[src/rtl/scan_mux.sv]
// scan_mux: registered N-channel mux, manual select or dwell-timed round-robin auto scan.
// Latency 1 cycle from sel/mode/data_in to outputs; no backpressure, a new selection is taken every cycle.
module scan_mux #(
  parameter int WIDTH    = 4,
  parameter int CHANNELS = 4,
  parameter int DWELL    = 4,
  localparam int SELW    = (CHANNELS > 2) ? $clog2(CHANNELS) : 1
) (
  input  logic                         clock,
  input  logic                         resetn,
  input  logic [CHANNELS*WIDTH-1:0]    data_in,
  input  logic [SELW-1:0]              sel,
  input  logic                         mode,
  input  logic                         hold,
  output logic [WIDTH-1:0]             data_out,
  output logic [SELW-1:0]              chan_out,
  output logic                         wrap,
  output logic                         err
);

  localparam int              CNTW     = (DWELL > 1) ? $clog2(DWELL) : 1;
  localparam logic [SELW:0]   NCH      = (SELW+1)'(CHANNELS);
  localparam logic [SELW-1:0] LAST_CH  = SELW'(CHANNELS - 1);
  localparam logic [CNTW-1:0] LAST_CNT = CNTW'(DWELL - 1);

  logic [SELW-1:0]  ptr_q, ptr_d;
  logic [CNTW-1:0]  cnt_q, cnt_d;
  logic             mode_q, mode_d;
  logic [WIDTH-1:0] data_out_q, data_out_d;
  logic [SELW-1:0]  chan_out_q, chan_out_d;
  logic             wrap_q, wrap_d;
  logic             err_q, err_d;

  logic             sel_ok;
  logic [SELW-1:0]  load_ch;

  // Indices with no matching channel read as zero.
  function automatic logic [WIDTH-1:0] pick(input logic [SELW-1:0] idx,
                                            input logic [CHANNELS*WIDTH-1:0] bus);
    pick = '0;
    for (int i = 0; i < CHANNELS; i++) begin
      if (idx == SELW'(i)) begin
        pick = bus[i*WIDTH +: WIDTH];
      end
    end
  endfunction

  assign sel_ok  = ({1'b0, sel} < NCH);
  assign load_ch = sel_ok ? sel : '0;

  always_comb begin
    ptr_d      = ptr_q;
    cnt_d      = cnt_q;
    mode_d     = mode;
    data_out_d = data_out_q;
    chan_out_d = chan_out_q;
    wrap_d     = 1'b0;
    err_d      = 1'b0;

    if (!mode) begin
      chan_out_d = sel;
      data_out_d = sel_ok ? pick(sel, data_in) : '0;
      err_d      = ~sel_ok;
    end else if (!mode_q) begin
      // Fresh entry into auto: restart from the requested channel, ignoring hold.
      ptr_d      = load_ch;
      cnt_d      = '0;
      chan_out_d = load_ch;
      data_out_d = pick(load_ch, data_in);
    end else begin
      chan_out_d = ptr_q;
      data_out_d = pick(ptr_q, data_in);
      // Previous edge was also auto, so chan_out_q came from the scan itself.
      wrap_d     = (ptr_q == '0) && (chan_out_q == LAST_CH);
      if (!hold) begin
        if (cnt_q == LAST_CNT) begin
          cnt_d = '0;
          ptr_d = (ptr_q == LAST_CH) ? '0 : ptr_q + SELW'(1);
        end else begin
          cnt_d = cnt_q + CNTW'(1);
        end
      end
    end
  end

  always_ff @(posedge clock or negedge resetn) begin
    if (!resetn) begin
      ptr_q      <= '0;
      cnt_q      <= '0;
      mode_q     <= 1'b0;
      data_out_q <= '0;
      chan_out_q <= '0;
      wrap_q     <= 1'b0;
      err_q      <= 1'b0;
    end else begin
      ptr_q      <= ptr_d;
      cnt_q      <= cnt_d;
      mode_q     <= mode_d;
      data_out_q <= data_out_d;
      chan_out_q <= chan_out_d;
      wrap_q     <= wrap_d;
      err_q      <= err_d;
    end
  end

  assign data_out = data_out_q;
  assign chan_out = chan_out_q;
  assign wrap     = wrap_q;
  assign err      = err_q;

endmodule

[config.mk]
export PLATFORM = asap7
export DESIGN_NAME = scan_mux
export DESIGN_NICKNAME = d
export VERILOG_FILES = /design/src/rtl/scan_mux.sv
export SDC_FILE = /design/constraint.sdc
export NUM_CORES = 1
export LEC_CHECK = 0
export BUFFER_PORTS_ARGS = -buffer_cell BUFx4_ASAP7_75t_R
export CORE_MARGIN = 2.5
export CORE_UTILIZATION = 40
export CORNER = TC
export CTS_BUF_LIST = BUFx2_ASAP7_75t_R
export DETAILED_ROUTE_END_ITERATION = 10
export PLACE_DENSITY_LB_ADDON = 0.15
export SETUP_SLACK_MARGIN = 5.0
export SYNTH_ARGS = -nofsm -noshare
export SYNTH_HDL_FRONTEND = slang
export SYNTH_SLANG_ARGS = --single-unit
export TNS_END_PERCENT = 50
[constraint.sdc]
# times in ps, capacitances in fF
create_clock -name clock -period 419 [get_ports clock]
set_clock_uncertainty 10 [all_clocks]
set_input_delay 20.95 -clock clock [delete_from_list [all_inputs] [get_ports clock]]
set_output_delay 20.95 -clock clock [all_outputs]
set_load 5 [all_outputs]
# Yosys cells after proc, flatten, opt, wreduce, memory -nomap -nowiden
# Index checks and enable logic that the tools add are counted.
totals:
  regBits: 12
  n_memories: 0
  latch_bits: 0
  wordCells: 44
  rom_bits: 0
  mem_bits_rw: 0
  out_inout_bits: 8
op_classes:
  n_reduce_logical: 5
  mul: 0
  n_shift: 0
  magnitude_cmp: 0
  n_eq_ne: 10
  n_bitwise: 0
  muxes: 21
  addsub: 2
  div_mod_pow: 0
op_table:
  columns: ["cell", "n"]
  rows:
  - ["$mux 4", 10]
  - ["$mux 2", 9]
  - ["$eq 2x2->1 const B", 6]
  - ["$add 2x1->2 const B", 2]
  - ["$eq 2x1->1 const B", 2]
  - ["$logic_not 2->1", 2]
  - ["$reduce_and 3->1", 1]
  - ["$mux 1", 2]
  - ["$ne 2x1->1 const B", 1]
  - ["$ne 2x2->1 const B", 1]
  - ["$reduce_and 2->1", 1]
  - ["$logic_and 1x1->1", 1]

# Logic depth before layout (Yosys ltp)
logic_depth:
  ltp_word: 7
  depth_mapped: 5
  ltp_nobuf: 4

# Least setup slack after synthesis
# OpenSTA, ideal clock, no wires.
synth_timing:
  path_kind: "flip-flop to flip-flop"
  start: "register ptr_q[0]"
  end: "register data_out_q[2] (netlist: data_out[2])"
  n_path_buf: 1
  synth_period_minus_slack_ps: 202.9
  path_stages_with_launch: 6
  path_slack_ps: 216.1
  setup_time_ps: 8.4
  arrival_ps: 184.5
  cell_sequence: "DFFASRHQNx1 > BUFx6f > AND2x2 > AO21x1 > AO221x1 > AO22x2"
synth_between:
  elab_chain_cells: 7
  elab_cells_between_ends: 10
  cone_classes: "eq/ne: 3; mux: 6; reduce/logical: 1"
synth_rtl:
  columns: ["item", "line_no", "rtl"]
  rows:
  - ["start, declared", "26", "logic [SELW-1:0] ptr_q, ptr_d;"]
  - ["start signal, assigned", "96", "ptr_q <= ptr_d;"]
  - ["$logic_not 2->1", "42", "if (idx == SELW'(i)) begin"]
  - ["$mux 4 (3 in series)", "42", null]
  - ["$mux 4 (*)", "42", null]
  - ["$mux 4 (*)", "64", "end else if (!mode_q) begin"]
  - ["$mux 4 (*)", "60", "if (!mode) begin"]
  - ["named net data_out_d[2]", "29", "logic [WIDTH-1:0] data_out_q, data_out_d;"]
  - ["end signal, assigned", "99", "data_out_q <= data_out_d;"]
  - ["end, declared", "29", null]
# The timed path passes the listed nets; every way through them passes the cells marked *.
# A chain may end at the register's enable or synchronous reset.

# Worst setup path after layout
layout_timing:
  start: "register ptr_q[0]"
  end: "register data_out_q[0] (netlist: data_out[0])"
# The elaborated chain is that of the path after synthesis.

==> impl_metrics.py <==
metrics = {
    "worst_setup_path": {
        "cp-end-kind": "flip-flop",
        "max_stage_delay_ps": 102,
        "worst_path_max_delay_cell": "DFFASRHQNx1",
        "worstPathArrival_ps": 252,
        "path_cells": "INVx2 -> OA211x2 -> AO21x1 -> OA21x2",
        "required_ps": 431,
        "path_class": "reg -> reg",
        "worstPathMaxFanout": 12,
        "startpoint_type": "flip-flop",
        "rr_worst_depth": 4,
    },
    "synth": {
        "syn_avg_cell_area_um2": 0.124,
        "yosys-top-cells-area": "DFFASRHQNx1 36%, AO21x1 10%, OA211x2 6.5%",
        "yosysTopAreaCell": "DFFASRHQNx1",
        "ys.warnings.count": 1,
        "synth.top_cells.by_count": "15 x AO21x1, 13 x INVx1, 12 x DFFASRHQNx1",
        "ys.flop_type": "DFFASRHQNx1",
        "synthArstFlopShare_pct": 100,
        "yosysMostFrequentCell": "AO21x1",
        "synth_cells": 102,
        "synth_cell_types": 27,
        "ys_seq_elements": 12,
        "syn_area_um2": 12.6,
        "yosysTopAreaCellShare_pct": 36.0,
        "ys_seq_area_share_pct": 36.0,
    },
    "timing": {
        "setup_viol": 0,
        "hold_viol": 0,
        "timing.hold.ws_ps": 2.24,
        "grt_setup_unrepaired": "no",
        "setup_tns_ps": 0,
        "report.final.slew_viol_count": 0,
        "relSlewSlack_pct": 67.3,
        "final.period_utilization_pct": 57.3,
        "period_minus_slack_ps": 240,
        "max_clock_freq_ghz": 4.17,
        "worst_slew_pin_slew_ps": 105,
    },
    "place": {
        "routabilityCongestion": 0.479,
        "dpl_cell_area_um2": 16.5,
        "io_buffer_count": 28,
        "dp_hpwl_um": 255,
    },
    "cts": {
        "cts_setup_buffers": 0,
        "clockBufferDepth": 2,
        "clk_pin_slew_worst_paths_ps": 22,
        "numCtsBuffers": 3,
        "cts_resized": 0,
        "clk_latency_ps": 40,
        "cts_tree": "built",
        "clock_sinks": 12,
        "htree_levels": 1,
        "cts-root-buf": "BUFx2",
    },
    "final_layout": {
        "final_util_pct": 56.5,
        "n_antenna_cell": 0,
        "area_growth_pct": 34.4,
        "drive_gt1_share_pct": 43.7,
        "num-nets-final": 166,
        "stdcell_area_um2": 17.0,
    },
    "outcome": {
        "status": "finished, final reports clean",
    },
    "detailed_routing": {
        "firstDrtPassIters": 2,
        "antenna_left": 0,
        "wl_um": 296,
        "routed_via_density": 5.67,
        "wire_per_inst_um": 1.63,
        "vias": 1032,
        "drt_iter0_markers": 34,
        "drc_errors": 0,
    },
    "floorplan": {
        "start_util_pct": 42.0,
        "coreArea_um2": 30.0,
        "dieArea_um2": 113,
        "row_count": 20,
        "die_y_um": 10.6,
        "io_pins": 30,
        "die_w_um": 10.6,
    },
    "power_and_ir_drop": {
        "p_leak_nw": 11.9,
        "p_per_area_nw_per_um2": 5270,
        "ir_worst_vdd_uv": 2640,
    },
    "flow_run": {
        "maxCapViolCount": 0,
    },
    "grt": {
        "track_usage_pct": 3.24,
        "grt_remaining_overflow": 0,
        "grt_max_degree": 13,
        "grt_pass1_vias": 984,
        "grt_pass1_wl_um": 467,
    },
    "worst_hold_path": {
        "hold_class": "in -> reg",
        "whs_path_depth": 2,
    },
}
-- placed cells by master (no fill, tap or decap), types with 2 or more instances in the layout --
| cell type | n |
|---|---|
| INVx1 | 13 |
| NOR2x1 | 3 |
| BUFx4 | 28 |
| BUFx2 | 7 |
| AND3x1 | 8 |
| AO32x1 | 4 |
| TIEHIx1 | 12 |
| OA21x2 | 3 |
| AO21x1 | 15 |
| DFFASRHQNx1 | 12 |
| AND2x2 | 5 |
| INVx2 | 3 |
| OR2x2 | 7 |
| AO22x2 | 2 |
| OA211x2 | 7 |
| OR3x1 | 3 |
-- what timing repair did --
action / 4_1_cts / 5_1_grt
endpoints found under the hold margin: 14 / 0
endpoints found under the setup margin: 0 / 0
hold buffers: 4 / 0
-- critical path, delay by kind of cell, from the launching register on --
kind,cells,cell delay [ps]
AO/OA/AOI/OAI,3,72
buffers and inverters,1,36
flip-flops,1,102
-- routing by layer --
metal  GRT usage, %  vias to the layer above  routed length (um)
M1                -                      424                   -
M2             6.32                      532                 109
M3             5.26                       61                 120
M4             2.26                       15                  38
M5             2.32                        0                  28
M6                0                        0                   0
M7                0                        -                   0
-- power breakdown --
part           leakage, nW  internal (W)   total, W  switching [W]
Sequential            2.05     0.0000305  0.0000346     0.00000406
Clock                0.205    0.00000739  0.0000173     0.00000993
Combinational         9.61     0.0000202  0.0000375      0.0000172
Total                 11.9     0.0000582  0.0000894      0.0000312
-- cell type report --
class                           count  area [um^2]
Clock buffer                        3        0.219
Fill cell                         177         13.1
Inverter                           16        0.744
Multi-Input combinational cell     66         6.58
Sequential cell                    12         4.55
Tap cell                           40         1.17
Tie cell                           13        0.569
Timing Repair Buffer               32         3.15
-- kinds of logic (layout without fill, tap and decap cells) --
family	after synthesis	count (layout)	synth area share, %
flip-flops	12	12	36.0
AND/OR/NAND/NOR	29	29	20.4
AO/OA/AOI/OAI	37	37	31.6
buffers and inverters	22	51	11.2
other	2	13	0.693
-- metrics by stage --
stage | cells | worst slack [ps] | total power (W)
floorplan | 113 | 216 | 0.0000615
global placement | 175 | 188 | 0.0000722
detailed placement | 175 | 186 | 0.0000723
CTS | 182 | 180 | 0.0000896
global route | 182 | 173 | 0.0000929
finish | 182 | 179 | 0.0000894
-- registers in the layout (all words and copies together) (netlist names) --
signal and cells:
wrap 1, chan_out 2, mode_q 1, cnt_q 2, data_out 4, ptr_q 2
-- path summary, 6_finish.rpt --
kind	to	startpoint	slack, ps
min	mode_q	mode	2
max	data_out[0]	ptr_q[0]	179
max reg2reg	data_out[0]	ptr_q[0]	179
min reg2reg	wrap	chan_out[1]	62
max in group asynchronous	data_out[0]	resetn	375
min in group asynchronous	cnt_q[1]	resetn	4
Note: power is estimated with default switching activity, not from simulation.
